**src/rtl/fp_pkg.sv**
```systemverilog
// Shared constants, types and packing helpers for the team floating-point format.
// Format: {sign, exp[6:0] (bias 63), frac[23:0] with hidden bit}.
package fp_pkg;

  localparam int FP_WIDTH  = 32;
  localparam int FP_EXP_W  = 7;
  localparam int FP_FRAC_W = 24;
  localparam int FP_BIAS   = 63;
  localparam int INT_W     = 32;

  // Exponent of a value whose leading one sits in bit INT_W-1.
  localparam logic [FP_EXP_W-1:0] EXP_MAX = 7'(FP_BIAS + INT_W - 1);

  localparam int ST_EXACT     = 0;
  localparam int ST_OVERFLOW  = 1;
  localparam int ST_UNDERFLOW = 2;
  localparam int ST_INEXACT   = 3;

  typedef enum logic [2:0] {
    I2F_IDLE  = 3'd0,
    I2F_ABS   = 3'd1,
    I2F_NORM  = 3'd2,
    I2F_ROUND = 3'd3,
    I2F_READY = 3'd4
  } i2f_state_t;

  function automatic logic [FP_WIDTH-1:0] fp_pack(
    input logic                 sign,
    input logic [FP_EXP_W-1:0]  exp,
    input logic [FP_FRAC_W-1:0] frac
  );
    fp_pack = {sign, exp, frac};
  endfunction

  // One-hot status word; overflow/underflow cannot occur for 32-bit integers.
  function automatic logic [3:0] status_word(input logic inexact);
    logic [3:0] st;
    st               = 4'b0000;
    st[ST_EXACT]     = ~inexact;
    st[ST_OVERFLOW]  = 1'b0;
    st[ST_UNDERFLOW] = 1'b0;
    st[ST_INEXACT]   = inexact;
    status_word = st;
  endfunction

endpackage

```
**src/rtl/fp_round.sv**
```systemverilog
// Combinational round-to-nearest-even on a 24-bit fraction with guard/sticky.
// A carry out means the fraction wrapped to zero and the exponent must step up.
module fp_round
  import fp_pkg::*;
(
  input  logic [FP_FRAC_W-1:0] frac,
  input  logic                 guard,
  input  logic                 sticky,
  output logic [FP_FRAC_W-1:0] frac_rnd,
  output logic                 carry,
  output logic                 inexact
);

  logic                 round_up;
  logic [FP_FRAC_W:0]   sum;

  // Ties go to the even fraction: only round up on a tie when frac is odd.
  always_comb begin
    round_up = guard & (sticky | frac[0]);
    sum      = {1'b0, frac} + {{FP_FRAC_W{1'b0}}, round_up};
    frac_rnd = sum[FP_FRAC_W-1:0];
    carry    = sum[FP_FRAC_W];
    inexact  = guard | sticky;
  end

endmodule

```
**src/rtl/int_to_fp.sv**
```systemverilog
// Iterative signed 32-bit integer to team float converter with start/done handshake.
// Normalises one bit per cycle, then rounds to nearest even.
module int_to_fp
  import fp_pkg::*;
(
  input  logic                clk,
  input  logic                reset,
  input  logic                start,
  input  logic [INT_W-1:0]    int_in,
  output logic                busy,
  output logic                done,
  output logic [FP_WIDTH-1:0] data_out,
  output logic [3:0]          status_out
);

  i2f_state_t           state;
  logic [INT_W-1:0]     operand;
  logic [INT_W-1:0]     mag;
  logic [INT_W-1:0]     mag_abs;
  logic                 sign;
  logic [FP_EXP_W-1:0]  exp;

  logic [FP_FRAC_W-1:0] frac_rnd;
  logic                 carry;
  logic                 inexact;

  // Magnitude of the latched operand; -2^31 maps onto 0x80000000 unchanged.
  always_comb begin
    if (operand[INT_W-1]) begin
      mag_abs = ~operand + 32'd1;
    end else begin
      mag_abs = operand;
    end
  end

  fp_round u_round (
    .frac     (mag[INT_W-2 -: FP_FRAC_W]),
    .guard    (mag[6]),
    .sticky   (|mag[5:0]),
    .frac_rnd (frac_rnd),
    .carry    (carry),
    .inexact  (inexact)
  );

  // Control FSM plus datapath registers and registered handshake outputs.
  always_ff @(posedge clk or negedge reset) begin
    if (!reset) begin
      state      <= I2F_IDLE;
      operand    <= 32'd0;
      mag        <= 32'd0;
      sign       <= 1'b0;
      exp        <= 7'd0;
      busy       <= 1'b0;
      done       <= 1'b0;
      data_out   <= 32'd0;
      status_out <= 4'b0000;
    end else begin
      case (state)
        I2F_IDLE: begin
          done <= 1'b0;
          if (start) begin
            operand <= int_in;
            busy    <= 1'b1;
            state   <= I2F_ABS;
          end else begin
            busy    <= 1'b0;
          end
        end
        I2F_ABS: begin
          sign <= operand[INT_W-1];
          mag  <= mag_abs;
          exp  <= EXP_MAX;
          if (mag_abs == 32'd0) begin
            data_out   <= 32'd0;
            status_out <= status_word(1'b0);
            done       <= 1'b1;
            state      <= I2F_READY;
          end else begin
            state      <= I2F_NORM;
          end
        end
        I2F_NORM: begin
          if (!mag[INT_W-1]) begin
            mag <= {mag[INT_W-2:0], 1'b0};
            exp <= exp - 7'd1;
          end else begin
            state <= I2F_ROUND;
          end
        end
        I2F_ROUND: begin
          // Exponent never exceeds EXP_MAX, even after a rounding carry.
          data_out   <= fp_pack(sign, exp + {6'd0, carry}, frac_rnd);
          status_out <= status_word(inexact);
          exp        <= exp + {6'd0, carry};
          done       <= 1'b1;
          state      <= I2F_READY;
        end
        I2F_READY: begin
          done  <= 1'b0;
          busy  <= 1'b0;
          state <= I2F_IDLE;
        end
        default: begin
          done  <= 1'b0;
          busy  <= 1'b0;
          state <= I2F_IDLE;
        end
      endcase
    end
  end

endmodule

```
**config.mk**
```make
export PLATFORM = ihp-sg13g2
export DESIGN_NAME = int_to_fp
export DESIGN_NICKNAME = d
export VERILOG_FILES = /design/src/rtl/fp_pkg.sv /design/src/rtl/fp_round.sv /design/src/rtl/int_to_fp.sv
export SDC_FILE = /design/constraint.sdc
export NUM_CORES = 1
export LEC_CHECK = 0
export BUFFER_PORTS_ARGS = -buffer_cell sg13g2_buf_2
export CORE_ASPECT_RATIO = 1.5
export CORE_UTILIZATION = 52
export CTS_BUF_LIST = sg13g2_buf_8
export DETAILED_ROUTE_END_ITERATION = 8
export PLACE_DENSITY = 0.83
export SYNTH_ARGS = -nofsm -noshare
export SYNTH_HDL_FRONTEND = slang
export SYNTH_SLANG_ARGS = --single-unit
```
**constraint.sdc**
```tcl
create_clock -name clk -period 4 [get_ports clk]
set_clock_uncertainty 0.05 [all_clocks]
set_input_delay 0.2 -clock clk [delete_from_list [all_inputs] [get_ports clk]]
set_output_delay 0.2 -clock clk [all_outputs]
set_load 0.01 [all_outputs]
```
**ihp-sg13g2_excerpts/config.mk**
```make
# From ihp-sg13g2/config.mk (excerpt)
# The design's config.mk overrides what is set with ?=.
export DONT_USE_CELLS += \
sg13g2_lgcp_1 \
sg13g2_sighold \
sg13g2_slgcp_1 \
sg13g2_dfrbp_2
export IO_PLACER_V ?= Metal2
export IO_PLACER_H ?= Metal3
export CORE_MARGIN ?= 17.5
export PLACE_DENSITY ?= 0.65
export MIN_ROUTING_LAYER    ?= Metal2
export MAX_ROUTING_LAYER    ?= Metal5
```
**ihp-sg13g2_excerpts/tech.lef**
```lef
# From ihp-sg13g2/lef/sg13g2_tech.lef (excerpt)
LAYER Metal1
  TYPE ROUTING ;
  DIRECTION HORIZONTAL ;
  PITCH 0.42 ;
  WIDTH 0.16 ;
END Metal1
LAYER Metal2
  TYPE ROUTING ;
  DIRECTION VERTICAL ;
  PITCH 0.48 ;
  WIDTH 0.20 ;
END Metal2
LAYER Metal3
  TYPE ROUTING ;
  DIRECTION HORIZONTAL ;
  PITCH 0.42 ;
  WIDTH 0.20 ;
END Metal3
LAYER Metal4
  TYPE ROUTING ;
  DIRECTION VERTICAL ;
  PITCH 0.48 ;
  WIDTH 0.20 ;
END Metal4
LAYER Metal5
  TYPE ROUTING ;
  DIRECTION HORIZONTAL ;
  PITCH 0.42 ;
  WIDTH 0.20 ;
END Metal5
# From ihp-sg13g2/lef/sg13g2_stdcell.lef (excerpt)
SITE CoreSite
  CLASS CORE ;
  SIZE 0.48 BY 3.78 ;
END CoreSite
```
**ihp-sg13g2_excerpts/setRC.tcl**
```tcl
# From ihp-sg13g2/setRC.tcl (excerpt)
# Resistance in kohm and capacitance in pF, per um of wire. Final timing uses extracted values instead.
set_layer_rc -layer Metal2 -resistance 2.53519E-03 -capacitance 1.69121E-04
set_layer_rc -layer Metal3 -resistance 1.54329E-03 -capacitance 1.82832E-04
set_layer_rc -layer Metal4 -resistance 6.31424E-04 -capacitance 1.66454E-04
set_layer_rc -layer Metal5 -resistance 6.84051E-04 -capacitance 8.57431E-05
set_wire_rc -signal -resistance 2.07259E-03 -capacitance 1.73072E-04
set_wire_rc -clock -resistance 2.48603E-03 -capacitance 1.44812E-04
```
**ihp-sg13g2_excerpts/cells.lib**
```liberty
/* An excerpt, not the whole library; the values are those that the flow read. Cells: for some kinds
   of gate, the type with the most instances after synthesis of the first run. It also covers part
   of the worst setup path after synthesis of the first run. Some of that path's arcs have their
   delay table, with only the index points near the path's slews and loads. Of an arc's conditions,
   only those that set its delay on the path are kept. The other tables are samples, cut to their
   first index points. Everything else is left out. */
/* ihp-sg13g2/lib/sg13g2_stdcell_typ_1p20V_25C.lib */
library (sg13g2_stdcell_typ_1p20V_25C) {
  delay_model : table_lookup;
  capacitive_load_unit (1,pf);
  leakage_power_unit : "1pW";
  time_unit : "1ns";
  voltage_unit : "1V";
  nom_temperature : 25;
  nom_voltage : 1.2;
  operating_conditions (sg13g2_stdcell_typ_1p20V_25C) {
    process : 1;
    temperature : 25;
    voltage : 1.2;
  }
  lu_table_template (TIMING_DELAY_7x7ds1) {
    variable_1 : input_net_transition;
    variable_2 : total_output_net_capacitance;
  }
  power_lut_template (passive_POWER_7x1ds1) {
    variable_1 : input_transition_time;
  }
  cell (sg13g2_a21o_1) {
    area : 12.7008;
    pin (X) {
      direction : "output";
      function : "((A1*A2)+B1)";
      timing () {
        related_pin : "B1";
        timing_sense : positive_unate;
        timing_type : combinational;
        when : "(A1 * !A2)";
        cell_fall (TIMING_DELAY_7x7ds1) {
          index_1 ("0.0186, 0.0966");
          index_2 ("0.001, 0.0234");
          values ( \
            "0.0901402, 0.154753", \
            "0.12255, 0.187535" \
          );
        }
      }
    }
    pin (A1) {
      direction : "input";
      capacitance : 0.00271758;
      rise_capacitance : 0.00270998;
      fall_capacitance : 0.00272519;
    }
    pin (A2) {
      direction : "input";
      capacitance : 0.00280734;
      rise_capacitance : 0.00285139;
      fall_capacitance : 0.00276328;
    }
    pin (B1) {
      direction : "input";
      capacitance : 0.00263163;
      rise_capacitance : 0.00269596;
      fall_capacitance : 0.00256731;
    }
  }
  cell (sg13g2_buf_1) {
    area : 7.2576;
    cell_leakage_power : 110.317;
    pin (X) {
      direction : "output";
      function : "A";
      timing () {
        related_pin : "A";
        timing_sense : positive_unate;
        timing_type : combinational;
        cell_fall (TIMING_DELAY_7x7ds1) {
          index_1 ("0.0186, 0.0966");
          index_2 ("0.001, 0.0234, 0.039");
          values ( \
            "0.0526983, 0.107891, 0.142774", \
            "0.0854813, 0.142136, 0.177085" \
          );
        }
      }
    }
    pin (A) {
      direction : "input";
      capacitance : 0.00226339;
      rise_capacitance : 0.00229273;
      fall_capacitance : 0.00223405;
    }
  }
  cell (sg13g2_dfrbpq_1) {
    area : 48.9888;
    cell_leakage_power : 510.516;
    pin (Q) {
      direction : "output";
      function : "IQ";
      timing () {
        related_pin : "CLK";
        timing_sense : non_unate;
        timing_type : rising_edge;
        cell_rise (TIMING_DELAY_7x7ds1) {
          index_1 ("0.0186, 0.0966, 0.174");
          index_2 ("0.001, 0.0234");
          values ( \
            "0.156312, 0.221556", \
            "0.193883, 0.259702", \
            "0.219552, 0.28525" \
          );
        }
      }
    }
    pin (CLK) {
      direction : "input";
      capacitance : 0.00276968;
      rise_capacitance : 0.00296935;
      fall_capacitance : 0.00253673;
      internal_power () {
        rise_power (passive_POWER_7x1ds1) {
          index_1 ("0.0186, 0.0966, 0.174");
          values ( \
            "0.0110468, 0.0106605, 0.0106869" \
          );
        }
      }
    }
    pin (D) {
      direction : "input";
      capacitance : 0.00141962;
      rise_capacitance : 0.00140953;
      fall_capacitance : 0.00142972;
    }
    pin (RESET_B) {
      direction : "input";
      capacitance : 0.00508666;
      rise_capacitance : 0.00509659;
      fall_capacitance : 0.00507838;
    }
    ff (IQ,IQN) {
      clear : "RESET_B'";
      clocked_on : "CLK";
      next_state : "D";
    }
  }
  cell (sg13g2_mux2_1) {
    area : 18.144;
    cell_leakage_power : 246.339;
    pin (X) {
      direction : "output";
      function : "(!S*A0)+(S*A1)";
      timing () {
        related_pin : "S";
        timing_sense : negative_unate;
        timing_type : combinational;
        when : "(A0 * !A1)";
        cell_fall (TIMING_DELAY_7x7ds1) {
          index_1 ("0.0186, 0.0966, 0.174");
          index_2 ("0.001, 0.0234");
          values ( \
            "0.138607, 0.204684", \
            "0.171992, 0.237997", \
            "0.193266, 0.259153" \
          );
        }
      }
    }
    pin (A0) {
      direction : "input";
      capacitance : 0.00278055;
      rise_capacitance : 0.00282301;
      fall_capacitance : 0.00273808;
    }
    pin (A1) {
      direction : "input";
      capacitance : 0.00288461;
      rise_capacitance : 0.0029269;
      fall_capacitance : 0.00284232;
    }
    pin (S) {
      direction : "input";
      capacitance : 0.00505031;
      rise_capacitance : 0.00509659;
      fall_capacitance : 0.00500403;
    }
  }
  cell (sg13g2_nor2_1) {
    area : 7.2576;
    cell_leakage_power : 82.9235;
    pin (Y) {
      direction : "output";
      function : "!(A+B)";
    }
    pin (A) {
      direction : "input";
      capacitance : 0.00304068;
      rise_capacitance : 0.00301218;
      fall_capacitance : 0.00306918;
    }
    pin (B) {
      direction : "input";
      capacitance : 0.00291906;
      rise_capacitance : 0.00299277;
      fall_capacitance : 0.00284534;
    }
  }
  cell (sg13g2_nor4_1) {
    area : 10.8864;
    pin (Y) {
      direction : "output";
      function : "!(A+B+C+D)";
      timing () {
        related_pin : "D";
        timing_sense : negative_unate;
        timing_type : combinational;
        cell_rise (TIMING_DELAY_7x7ds1) {
          index_1 ("0.0186, 0.0966");
          index_2 ("0.001, 0.0234, 0.039");
          values ( \
            "0.0712824, 0.340684, 0.524092", \
            "0.0957404, 0.36616, 0.550425" \
          );
        }
      }
    }
    pin (A) {
      direction : "input";
      capacitance : 0.00298675;
      rise_capacitance : 0.0029524;
      fall_capacitance : 0.00302109;
    }
    pin (B) {
      direction : "input";
      capacitance : 0.003003;
      rise_capacitance : 0.00299387;
      fall_capacitance : 0.00301212;
    }
    pin (C) {
      direction : "input";
      capacitance : 0.00297233;
      rise_capacitance : 0.00298617;
      fall_capacitance : 0.00295848;
    }
    pin (D) {
      direction : "input";
      capacitance : 0.00283259;
      rise_capacitance : 0.00292446;
      fall_capacitance : 0.00274073;
    }
  }
  cell (sg13g2_o21ai_1) {
    area : 9.072;
    cell_leakage_power : 126.64;
    pin (Y) {
      direction : "output";
      function : "!((A1+A2)*B1)";
    }
    pin (A1) {
      direction : "input";
      capacitance : 0.00337155;
      rise_capacitance : 0.00346418;
      fall_capacitance : 0.00327892;
    }
    pin (A2) {
      direction : "input";
      capacitance : 0.0033406;
      rise_capacitance : 0.00352754;
      fall_capacitance : 0.00315366;
    }
    pin (B1) {
      direction : "input";
      capacitance : 0.00320963;
      rise_capacitance : 0.00329962;
      fall_capacitance : 0.00311964;
    }
  }
  cell (sg13g2_or3_1) {
    area : 12.7008;
    pin (X) {
      direction : "output";
      function : "(A+B+C)";
      timing () {
        related_pin : "B";
        timing_sense : positive_unate;
        timing_type : combinational;
        cell_fall (TIMING_DELAY_7x7ds1) {
          index_1 ("0.0966, 0.174");
          index_2 ("0.001, 0.0234");
          values ( \
            "0.156272, 0.231527", \
            "0.177169, 0.254006" \
          );
        }
      }
    }
    pin (A) {
      direction : "input";
      capacitance : 0.00259423;
      rise_capacitance : 0.00260481;
      fall_capacitance : 0.00258366;
    }
    pin (B) {
      direction : "input";
      capacitance : 0.00252763;
      rise_capacitance : 0.00256438;
      fall_capacitance : 0.00249088;
    }
    pin (C) {
      direction : "input";
      capacitance : 0.00240308;
      rise_capacitance : 0.00249939;
      fall_capacitance : 0.00230678;
    }
  }
}
```
Word-level counts from Yosys, hierarchy flattened:

Index checks and enable logic that the tools add are counted.

* equal/unequal tests: 7
* add/subtract/negate cells: 4
* reductions and logical operators: 13
* muxes and demuxes: 17
* bitwise operators: 6

Operators by type and width (number)
* 32-bit case mux with 2 select lines: 2
* 32-bit two-way mux: 3
* 32-bit by 1-bit adder with 32-bit output (second input constant): 1
* 32-bit logical NOT: 1
* 32-bit inverter: 1
* 24-bit by 1-bit adder with 25-bit output: 1
* 7-bit case mux with 3 select lines: 1
* 3-bit case mux with 4 select lines: 1
* 2-bit AND reduction: 6
* 3-bit two-way mux: 3
* 2-bit != test (second input constant): 4
* 4-bit case mux with 2 select lines: 1
* 7-bit by 1-bit adder with 7-bit output: 1
* 7-bit two-way mux: 1
* 7-bit by 1-bit subtractor with 7-bit output (second input constant): 1
* 3-bit by 2-bit equality test with 1-bit output (second input constant): 2
* 6-bit OR reduction: 1
* 4-bit two-way mux: 1
* 2-bit nonzero test: 2
* 3-bit by 1-bit equality test with 1-bit output (second input constant): 1
* 3-bit logical NOT: 1
* 1-bit case mux with 3 select lines: 1
* 3-bit nonzero test: 1
* 3-bit OR reduction: 1
* 5 further kinds: 8

* flip-flop bits (word level): 113
* word-level logic and storage cells: 57
* output and inout port bits: 38

Longest topological paths before layout:

Gate-level depths: netlist of the first run.

* word-level depth: 6
* depth in mapped cells: 9
* gate-level depth less buffers: 5

Cells and area by module:

Synthesis of the first run repeated with hierarchy kept, for this count alone.

* cells, all modules: 655
* area total of the unflattened synthesis: 11026.5 sq um

Modules (own cells, without submodules)
* int_to_fp: seq. area each 5437.8 sq um, area each 10262.7 sq um, instances 1, cells an instance 584
* fp_round: seq. area each 0.0 sq um, area each 763.9 sq um, instances 1, cells an instance 71

Worst setup path before layout of the first run:

No wires, ideal clock.

* kind: flip-flop to flip-flop
* start: reg mag[21]
* end: reg data_out[19]
* setup time: 0.119 ns
* arrival: 1.279 ns
* data required time: 3.831 ns
* slack: 2.552 ns
* stages on the path, launching flop included: 9
* cells stage by stage: dfrbpq_1 > buf_1 > nand4_1 > or3_1 > buf_1 > buf_1 > nor4_1 > mux2_1 > a21o_1

* cells in the longest elaborated chain, start to end: 2

Ends and longest elaborated chain
* start, declared: line int_to_fp.sv:18 `logic [INT_W-1:0] mag;`
* start signal, assigned: line int_to_fp.sv:71 `mag <= mag_abs;`
* start signal, assigned: line int_to_fp.sv:84 `mag <= {mag[INT_W-2:0], 1'b0};`
* 24-bit by 1-bit adder with 25-bit output: line fp_round.sv:20 `sum = {1'b0, frac} + {{FP_FRAC_W{1'b0}}, round_up};`
* 32-bit case mux with 2 select lines: line int_to_fp.sv:58 `case (state)`
* end signal, assigned: line int_to_fp.sv:92 `data_out <= fp_pack(sign, exp + {6'd0, carry}, frac_rnd);`
* end, declared: line int_to_fp.sv:12 `output logic [FP_WIDTH-1:0] data_out,`

Every way passes these cells.
A chain may end at the register's enable or synchronous reset.

Worst setup path in the final report of the first run:

* start: reg operand[9]
* end: reg data_out[23]

* cells in the longest elaborated chain, start to end: 6

Ends and longest elaborated chain
* start, declared: line int_to_fp.sv:17 `logic [INT_W-1:0] operand;`
* start signal, assigned: line int_to_fp.sv:62 `operand <= int_in;`
* 32-bit inverter: line int_to_fp.sv:30 `mag_abs = ~operand + 32'd1;`
* 32-bit by 1-bit adder with 32-bit output: line int_to_fp.sv:30
* 32-bit two-way mux (*): line int_to_fp.sv:29 `if (operand[INT_W-1]) begin`
* 32-bit logical NOT (*): line int_to_fp.sv:73 `if (mag_abs == 32'd0) begin`
* 2-bit != test (no source line) (*)
* 2-bit AND reduction (no source line) (*)

Every way passes the cells marked *; elsewhere a longest branch is shown, timed or not.

Use of the excerpt's cells after synthesis of the first run:

Cells by type
* dfrbpq_1: number 111, area of all instances 5437.8 sq um
* buf_1: number 60, area of all instances 435.5 sq um
* mux2_1: number 58, area of all instances 1052.4 sq um
* nor2_1: number 55, area of all instances 399.2 sq um
* o21ai_1: number 53, area of all instances 480.8 sq um
* a21o_1: number 41, area of all instances 520.7 sq um
* nor4_1: number 19, area of all instances 206.8 sq um
* or3_1: number 9, area of all instances 114.3 sq um
* other types (27): number 282, area of all instances 2976.8 sq um
* total: number 688, area of all instances 11624.2 sq um

Cell delays on the worst setup path before layout of the first run:

No wires, ideal clock.

* kind: flip-flop to flip-flop
* launch clock arrival: 0.0000 ns

Arc by arc
* dfrbpq_1: arc CLK -> Q, edges rise -> rise, input transition 0.0000 ns, load 0.0023 pF, cell delay 0.1511 ns, output arrival 0.1511 ns
* buf_1: arc A -> X, edges rise -> rise, input transition 0.0221 ns, load 0.0204 pF, cell delay 0.1082 ns, output arrival 0.2593 ns
* nand4_1: arc D -> Y, edges rise -> fall, input transition 0.0919 ns, load 0.0106 pF, cell delay 0.1849 ns, output arrival 0.4442 ns
* or3_1: arc B -> X, edges fall -> fall, input transition 0.1591 ns, load 0.0022 pF, cell delay 0.1774 ns, output arrival 0.6215 ns
* buf_1: arc A -> X, edges fall -> fall, input transition 0.0338 ns, load 0.0138 pF, cell delay 0.0907 ns, output arrival 0.7122 ns
* buf_1: arc A -> X, edges fall -> fall, input transition 0.0519 ns, load 0.0279 pF, cell delay 0.1326 ns, output arrival 0.8448 ns
* nor4_1: arc D -> Y, edges fall -> rise, input transition 0.0935 ns, load 0.0051 pF, cell delay 0.1442 ns, output arrival 0.9891 ns
* mux2_1: arc S -> X, edges rise -> fall, input transition 0.1535 ns, load 0.0026 pF, cell delay 0.1922 ns, output arrival 1.1813 ns
* a21o_1: arc B1 -> X, edges fall -> fall, input transition 0.0344 ns, load 0.0014 pF, cell delay 0.0979 ns, output arrival 1.2792 ns

* arrival: 1.2792 ns
* data required time: 3.8311 ns
* slack: 2.5519 ns

==> flow_metrics.tcl, run 1 <==
set metrics [dict create \
    status "finished with violations" \
    violations "max-fanout violations" \
    setup_viol 0 \
    clockRootBuffer "buf_8" \
    setup.worst_path.class "flop to flop" \
    max_stage_delay_ns 0.38 \
    first_pass_iters 4 \
    slew_violations 0 \
    cpMostUsedCell "buf_1" \
    hold_violations 0 \
    multi_input_area_sq_um 5340 \
    grt-ovfl-total 0 \
    seq_area_frac_synth_pct 46.8 \
    synthTopCellsByCount "111 x dfrbpq_1, 60 x buf_1, 58 x mux2_1" \
    synthesis.area_sq_um 11600 \
    clkSlewWorstSetupHoldPaths_ns 0.03 \
    wl_um 20800 \
    whs_ns 0.105 \
    drv_cap 0 \
    synthDominantCellAreaShare_pct 46.8 \
    register_area_sq_um 5440 \
    clock.fmax_mhz 497 \
    drc_errors 0 \
    path_buf_inv 3 \
    grt_max_degree 17 \
    cts_resized 0 \
    place_hpwl_um 16600 \
    drive_above_1_share_pct 12.8 \
    rsz0062_at_grt "false" \
    end_kind "flop" \
    powerDensity_nw_per_um2 372 \
    worstPathMaxFanout 8 \
    ir_worst_vdd_mv 4.31 \
    synth_most_common_cell "dfrbpq_1" \
    postSynthCellCount 688 \
    tapCellCount 0 \
    cts.sinks 111 \
    cts_setup_buffers 0 \
    place_congestion 0.506 \
    fin_area_sq_um 12400 \
    grt_pass1_wl_um 33000 \
    slew_headroom_pct 77.1 \
    yosysWarnings 1 \
    ys_seq_elements 111 \
    die_x_um 157 \
    cts_buffers 17 \
    gr-usage-all-layers_pct 8.22 \
    hold_path.class "input port to flop" \
    portBuffers 70 \
    insertedDiodeCount 0 \
    crit_arrival_ns 2.08 \
    critPathTopFamily "simple AND/OR/NAND/NOR gates" \
    drv_fanout 1 \
    drt_iter0_markers 374 \
    nFillCells 1185 \
    cp_data_required_time_ns 4.07 \
    critPathLaunchType "flop" \
    antenna_left 0 \
    critical-path-slowest-cell "nor4_2" \
    cts_buffer_depth 2 \
    yosysTopAreaCell "dfrbpq_1" \
    pre_cts_slack_ns 2.00 \
    fin_crit_sh_pct 50.3 \
    fin_crit_ns 2.01 \
    crit_chain "nor4_2, nand2_2, nor4_2, a21oi_2, buf_1, buf_1, buf_1, a21o_1" \
    synth_flop_cell "dfrbpq_1" \
    start_util_pct 52.8 \
    fp.dieH_um 218 \
    antenna_found_initial 0 \
    grt_pass1_vias 5172 \
    synthDistinctLibCells 35 \
    core_sq_um 22000 \
    p_leak_uw 0.669 \
    clock_latency_ns 0.23 \
    holdBufCountCts 0 \
    layout-area-overhead-vs-synth_pct 6.93 \
    cts_tree "built" \
    avgRoutedWirePerCell_um 27.1 \
    postSynthAreaPerCell_sq_um 16.9 \
    worst_pin_slew_ns 0.575 \
    vias_per_cell 6.91 \
    cts.htree.levels 4 \
    fp-row-count 48 \
    io_pins 73 \
    place_area_sq_um 12000 \
    setup_slack_ns 1.99 \
    synth_area_leaders "dfrbpq_1 47%, mux2_1 9.1%, a21o_1 4.5%, o21ai_1 4.1%, buf_1 3.7%" \
    via_count 5291 \
    finalNetCount 802 \
    fin_setup_tns_ns 0 \
    fp.dieArea_sq_um 34300 \
]
## where the power goes
group	internal, uW	switching, uW	total [uW]
logic	707	757	1460
clock network	311	249	560
registers	2240	356	2600
total	3260	1360	4620
## flip-flops by register name (all words and copies together) (netlist names)
signal      flops
busy            1
data_out       32
done            1
exp             7
mag            32
operand        32
sign            1
state           3
status_out      2
## cell type report
class | instances | share of cell area [%]
clock buffers | 17 | 3.23
tie cells | 2 | 0.117
repair buffers | 133 | 8.79
inverters | 26 | 1.14
flip-flops and latches | 111 | 43.7
clock inverters | 1 | 0.0438
multi-input cells | 476 | 42.9
## placed cells by master, fill, tap and decap left out, types with 19 or more instances in the layout
cell and instances:
nand3_1 24, nand4_1 22, nor4_1 19, xor2_1 20
inv_1 27, nor2_1 55, a21o_1 41, nand2_1 34
o21ai_1 53, buf_2 70, dfrbpq_1 111, mux2_1 58
buf_1 63, a21oi_1 30
## stage by stage
step,utilization [%],instances,total power [uW]
after CTS,56.4,766,4640
after detailed placement,54.6,748,4070
after global routing,56.4,766,4880
final,56.4,766,4620
after floorplan,-,689,3670
after global placement,54.6,748,4000
## worst min-delay path, stage by stage
cell and delay (ns):
buf_2 0.06, nand2_1 0.04, a21oi_1 0.05
## worst paths after layout
path | end | start | cells past startpoint | slack (ns)
worst max-delay path | data_out[23] | operand[9] | 8 | 1.99
worst min-delay path | busy | start | 3 | 0.10
worst max register to register | data_out[23] | operand[9] | 8 | 1.99
worst min register to register | status_out[0] | status_out[0] | 2 | 0.24
max in group asynchronous | operand[11] | reset | 6 | 2.71
min in group asynchronous | data_out[6] | reset | 1 | 0.13
## metal layers
layer / routed length, um / share of wire, % / GRT usage (%)
Metal2: 11000 / 53 / 21.7
Metal3: 8380 / 40 / 11.6
Metal4: 1360 / 6.5 / 0.527
Metal5: 8 / 0.039 / 0
## cell families (layout without fill, tap and decap cells)
family	after synthesis	after routing	share of synthesized area [%]
simple gates	237	237	19.4
xor+xnor	32	32	4.00
other cells	1	2	0.0624
flops	111	111	46.8
buf+inv	100	177	7.24
mux	58	58	9.05
compound gates	149	149	13.5
Power figures use the tool's default switching activity.
==> inputs of run 2 (changes only) <==
--- a/config.mk
+++ b/config.mk
@@ -10,7 +10,7 @@
 export CORE_UTILIZATION = 52
 export CTS_BUF_LIST = sg13g2_buf_8
 export DETAILED_ROUTE_END_ITERATION = 8
-export PLACE_DENSITY = 0.83
+export PLACE_DENSITY = 0.86
 export SYNTH_ARGS = -nofsm -noshare
 export SYNTH_HDL_FRONTEND = slang
 export SYNTH_SLANG_ARGS = --single-unit
==> constraint.sdc (replaced) <==
create_clock -name clk -period 1.7 [get_ports clk]
set_clock_uncertainty 0.05 [all_clocks]
set_input_delay 0.085 -clock clk [delete_from_list [all_inputs] [get_ports clk]]
set_output_delay 0.085 -clock clk [all_outputs]
set_load 0.01 [all_outputs]
==> run 2 against run 1 <==
  * The run still ends with max-fanout violations unresolved
  * Register-to-register slack got worse by 1.8 ns
  * Non-clock buffer count increased by 75
  * Sequential cell count unchanged
  * Clock power increased by 140%
  * Critical path type unchanged
  * Power increased by 140%
  * Critical endpoint is now data_out[30]
  * Core utilization increased by 3.9 points
  * Highest routed layer unchanged
  * Cell count increased by 9.8%
==> flow_metrics.tcl, run 2 (synthesis results as in run 1) <==
set metrics [dict create \
    wl_um 21600 \
    fin_setup_tns_ns 0 \
    slew_headroom_pct 82.6 \
    finalNetCount 877 \
    crit_arrival_ns 1.62 \
    gr-usage-all-layers_pct 8.66 \
    mostFrequentLayoutCell "dfrbpq_1" \
    place_inst 790 \
    cp_data_required_time_ns 1.77 \
    rsz0062_at_grt "false" \
    via_count 5505 \
    max_stage_delay_ns 0.26 \
    fin_crit_ns 1.55 \
    tapCellCount 0 \
    insertedDiodeCount 0 \
    drive_above_1_share_pct 12.7 \
    antenna_left 0 \
    setup_viol 0 \
    violations "max-fanout violations" \
    start_util_pct 52.8 \
    clock.fmax_mhz 645 \
    grt_max_degree 17 \
    drt_iter0_markers 382 \
    status "finished with violations" \
    place_congestion 0.490 \
    cts_tree "built" \
    fp.dieH_um 218 \
    io_pins 73 \
    layout-area-overhead-vs-synth_pct 14.3 \
    setup.worst_path.class "flop to flop" \
    slew_violations 0 \
    critical-path-slowest-cell "or3_1" \
    drv_cap 0 \
    end_kind "flop" \
    first_pass_iters 5 \
    avgRoutedWirePerCell_um 25.7 \
    hold_violations 0 \
    grt_pass1_wl_um 34300 \
    grt_pass1_vias 5321 \
    cts_setup_buffers 0 \
    fp-row-count 48 \
    fin_crit_sh_pct 91.2 \
    antenna_found_initial 0 \
    place_hpwl_um 17000 \
    ir_worst_vdd_mv 10.2 \
    drc_errors 0 \
    cts_buffers 17 \
    portBuffers 70 \
    drv_fanout 1 \
    worstPathMaxFanout 8 \
    grt-ovfl-total 0 \
    setup_slack_ns 0.150 \
    p_leak_uw 0.627 \
    powerDensity_nw_per_um2 835 \
    final_cells 841 \
    top_regs "data_out (32), mag (32), operand (32)" \
    clock_latency_ns 0.24 \
    clockRootBuffer "buf_8" \
    hold_path.class "input port to asynchronous set/reset pin" \
    vias_per_cell 6.55 \
    pre_cts_slack_ns 0.137 \
    critPathLaunchType "flop" \
    cts.sinks 111 \
    cts.htree.levels 4 \
    worst_pin_slew_ns 0.436 \
    cts_buffer_depth 2 \
    clkSlewWorstSetupHoldPaths_ns 0.04 \
    die_x_um 157 \
    core_sq_um 22000 \
    layout_common_cells "111 x dfrbpq_1, 96 x buf_1, 79 x buf_2" \
    crit_chain "nand4_1, or3_1, buf_1, nor4_1, mux2_1, a21o_1" \
    fp.dieArea_sq_um 34300 \
]
run 2: cell types whose count changed in the layout (fill, tap and decap cells not counted):
cell and change:
buf_1 +33, buf_2 +9, dlygate4sd3_1 +33
run 2: routing by layer:
| layer | part of all wire [%] | up-vias | global-route usage [%] | wire, um |
|---|---|---|---|---|
| Metal1 | - | 2812 | - | - |
| Metal2 | 54 | 2446 | 23.2 | 11700 |
| Metal3 | 39 | 243 | 12.2 | 8470 |
| Metal4 | 6.4 | 4 | 0.295 | 1390 |
| Metal5 | 0.16 | - | 0 | 34 |
run 2: what timing repair did:
action                                  CTS  global route
hold buffers                             33             0
endpoints found under the hold margin    33             0
endpoints found under the setup margin    0             0
gates resized for setup                   0             0
run 2: through the flow:
step                      cell area, sq um  util [%]  hold slack (ns)  total power (uW)
after floorplan                      11600         -            0.132              8630
after global placement               12300      56.0            0.214              9610
after detailed placement             12300      56.0            0.228              9720
after CTS                            13300      60.3           0.0409             11100
after global routing                 13300      60.3           0.0457             11700
final                                13300      60.3           0.0426             11100
run 2: area by class of cell:
| class | instances | area, sq um |
|---|---|---|
| Fill cell | 1139 | 8740 |
| Sequential cell | 111 | 5440 |
| Multi-Input combinational cell | 476 | 5340 |
| Timing Repair Buffer | 208 | 1950 |
| Clock buffer | 17 | 401 |
| Inverter | 26 | 142 |
| Tie cell | 2 | 14.5 |
| Clock inverter | 1 | 5.44 |
run 2: worst paths after layout:
kind	from	endpoint	slack, ns	cells after the start
min in group clk	status_out[0]	status_out[0]	0.24	2
worst min-delay path	reset	mag[17]	0.04	1
worst max register to register	mag[21]	data_out[30]	0.15	6
worst max-delay path	mag[21]	data_out[30]	0.15	6
worst min register to register	status_out[0]	status_out[0]	0.24	2
max in group asynchronous	reset	data_out[31]	0.99	4
run 2: report_power, final:
part | switching [uW] | total [uW] | internal (uW)
logic | 1960 | 3760 | 1800
clock network | 614 | 1350 | 731
registers | 731 | 6000 | 5270
run 2: worst max-delay path, delay by kind of cell, from the launching register on:
family | cells | cell delay [ns]
AO/OA/AOI/OAI | 1 | 0.11
buffers and inverters | 1 | 0.17
flip-flops | 1 | 0.25
multiplexers | 1 | 0.22
AND/OR/NAND/NOR | 3 | 0.63
==> inputs of run 3 (changes only) <==
--- a/config.mk
+++ b/config.mk
@@ -6,11 +6,15 @@
 export NUM_CORES = 1
 export LEC_CHECK = 0
 export BUFFER_PORTS_ARGS = -buffer_cell sg13g2_buf_2
+export CELL_PAD_IN_SITES_DETAIL_PLACEMENT = 1
+export CELL_PAD_IN_SITES_GLOBAL_PLACEMENT = 1
 export CORE_ASPECT_RATIO = 1.5
-export CORE_UTILIZATION = 52
+export CORE_UTILIZATION = 44
 export CTS_BUF_LIST = sg13g2_buf_8
 export DETAILED_ROUTE_END_ITERATION = 8
-export PLACE_DENSITY = 0.86
+export PLACE_DENSITY = 0.9
+export RECOVER_POWER = 50
 export SYNTH_ARGS = -nofsm -noshare
 export SYNTH_HDL_FRONTEND = slang
+export SYNTH_HIERARCHICAL = 1
 export SYNTH_SLANG_ARGS = --single-unit
==> run 3 against run 2 <==
  * The flow finishes with violations (max-fanout violations, negative setup slack)
  * Cell count up 13%
  * Sequential cell count unchanged
  * Combinational power increased by 27%
  * Final area is 6.8% higher
  * Largest cell class unchanged
  * Largest power group unchanged
==> flow_metrics.tcl, run 3 <==
set metrics [dict create \
    ys_seq_elements 111 \
    cp_data_required_time_ns 1.73 \
    hold_violations 0 \
    io_pins 73 \
    seq_area_frac_synth_pct 49.3 \
    cpMostUsedCell "and4_1" \
    place_congestion 0.516 \
    clock.fmax_mhz 464 \
    end_kind "flop" \
    crit_arrival_ns 2.18 \
    cp.depth 12 \
    critPathLaunchType "flop" \
    clockRootBuffer "buf_8" \
    cts_buffer_depth 2 \
    slew_violations 0 \
    violations "max-fanout violations, negative setup slack" \
    critical-path-slowest-cell "nor4_2" \
    tapCellCount 0 \
    layout_common_cells "180 x buf_1, 103 x dfrbpq_1, 93 x nand2_1" \
    grt_max_degree 17 \
    hold_path.class "input port to asynchronous set/reset pin" \
    fin_crit_sh_pct 127 \
    p_leak_uw 0.618 \
    vias_per_cell 6.73 \
    synthDominantCellAreaShare_pct 49.3 \
    start_util_pct 45.4 \
    synth_area_leaders "dfrbpq_1 49%, o21ai_1 7.6%, nand2_1 6.3%, mux2_1 5.8%, xor2_1 4.6%" \
    yosysTopAreaCell "dfrbpq_1" \
    cts_buffers 17 \
    status "finished with violations" \
    cts.htree.levels 4 \
    synthesis.area_sq_um 11000 \
    critPathTopFamily "simple AND/OR/NAND/NOR gates" \
    synthTopCellsByCount "111 x dfrbpq_1, 95 x nand2_1, 92 x o21ai_1" \
    avgRoutedWirePerCell_um 32.5 \
    crit_chain "and4_1, nand4_1, nor4_2, buf_2, and3_2, and4_1, and2_1, nand3_1, xnor2_1, a21oi_2, nor2_2, a221oi_1" \
    antenna_left 0 \
    clkSlewWorstSetupHoldPaths_ns 0.04 \
    synth_flop_cell "dfrbpq_1" \
    drive_above_1_share_pct 17.1 \
    path_buf_inv 1 \
    synth_most_common_cell "dfrbpq_1" \
    cts_tree "built" \
    wl_um 30800 \
    powerDensity_nw_per_um2 848 \
    core_sq_um 24300 \
    grt-ovfl-total 0 \
    fp.dieArea_sq_um 37600 \
    clock_latency_ns 0.24 \
    die_x_um 164 \
    worstPathMaxFanout 2 \
    reg2reg_depth 12 \
    fp-row-count 50 \
    p_total_uw 12000 \
    synthDistinctLibCells 32 \
    ir_worst_vdd_mv 15.1 \
    fp.dieH_um 229 \
    cts.sinks 111 \
    setup_slack_ns -0.454 \
    via_count 6394 \
    pre_cts_slack_ns -0.245 \
    yosysWarnings 4 \
    grt_pass1_wl_um 46700 \
    setup.worst_path.class "flop to flop" \
    slew_headroom_pct 84.8 \
    finalNetCount 972 \
    drv_fanout 1 \
    rsz0062_at_grt "true" \
    layout-area-overhead-vs-synth_pct 28.7 \
    drt_iter0_markers 439 \
    mostFrequentLayoutCell "buf_1" \
    insertedDiodeCount 0 \
    place_inst 837 \
    max_stage_delay_ns 0.21 \
    fin_crit_ns 2.15 \
    drc_errors 0 \
    top_regs "data_out (32), mag (32), operand (32)" \
    postSynthAreaPerCell_sq_um 16.8 \
    portBuffers 70 \
    drv_cap 0 \
    postSynthCellCount 655 \
    worst_pin_slew_ns 0.382 \
    antenna_found_initial 0 \
    first_pass_iters 5 \
    grt_pass1_vias 6225 \
    place_hpwl_um 19500 \
    final_cells 950 \
    gr-usage-all-layers_pct 11.1 \
    setup_viol 46 \
]
## run 3: path summary, 6_finish.rpt
| check | start | end | slack [ns] |
|---|---|---|---|
| setup / recovery | mag[9] | exp[6] | -0.45 |
| setup reg to reg | mag[9] | exp[6] | -0.45 |
| max in group asynchronous | reset | operand[4] | 0.87 |
| min in group clk | data_out[5] | data_out[5] | 0.25 |
| hold reg to reg | data_out[5] | data_out[5] | 0.25 |
| hold / removal | reset | data_out[13] | 0.18 |
## run 3: final cells by class
type	instances	area, sq um
clock buffers	17	401
clock inverters	15	81.6
fillers	1618	10100
inverters	25	136
multi-input cells	466	5110
flip-flops and latches	111	5450
tie cells	2	14.5
repair buffers	314	3000
## run 3: logic make-up (layout without fill, tap and decap cells)
family | after synthesis | count (layout) | share of synthesized area, %
AO/OA/AOI/OAI | 152 | 152 | 13.3
AND/OR/NAND/NOR | 218 | 218 | 17.5
flip-flops | 111 | 111 | 49.3
multiplexers | 35 | 35 | 5.76
other | 1 | 2 | 0.0658
XOR/XNOR | 61 | 61 | 8.03
buffers and inverters | 77 | 371 | 6.04
## run 3: per-stage QoR
stage	hold slack (ns)	TNS (ns)	instance area (sq um)	utilization [%]
6_report	0.181	-11.73	14200	58.4
5_1_grt	0.188	-15.44	14200	58.4
2_1_floorplan	0.132	-0.668	11100	-
3_5_place_dp	0.229	-4.14	12500	51.2
3_3_place_gp	0.227	-1.62	12500	51.2
4_1_cts	0.0668	-4.41	14000	57.6
## run 3: what timing repair did
item                                    CTS  global route
pin swaps                                50            29
resized for setup                        30            40
endpoints found under the setup margin   43            61
hold buffers                             33             0
hold endpoints to repair                 33             0
setup buffers                            56            39
## run 3: power by group
group | internal [uW] | total, uW | switching (uW)
sequential | 5290 | 5840 | 556
combinational | 1950 | 4760 | 2810
clock | 757 | 1430 | 673
## run 3: worst register-to-register path, delay by kind of cell, from the launching register on
kind            cells  stage delay (ns)
compound gates      2             0.28
xor+xnor            1             0.16
buf+inv             1             0.12
flops               1             0.19
simple gates        8             1.22
## run 3: layer usage
| metal | track usage [%] | wire length, um | vias up |
|---|---|---|---|
| Metal1 | - | - | 2933 |
| Metal5 | 0 | 3 | - |
| Metal4 | 1.97 | 3100 | 2 |
| Metal3 | 12.8 | 10400 | 357 |
| Metal2 | 32.0 | 17400 | 3102 |
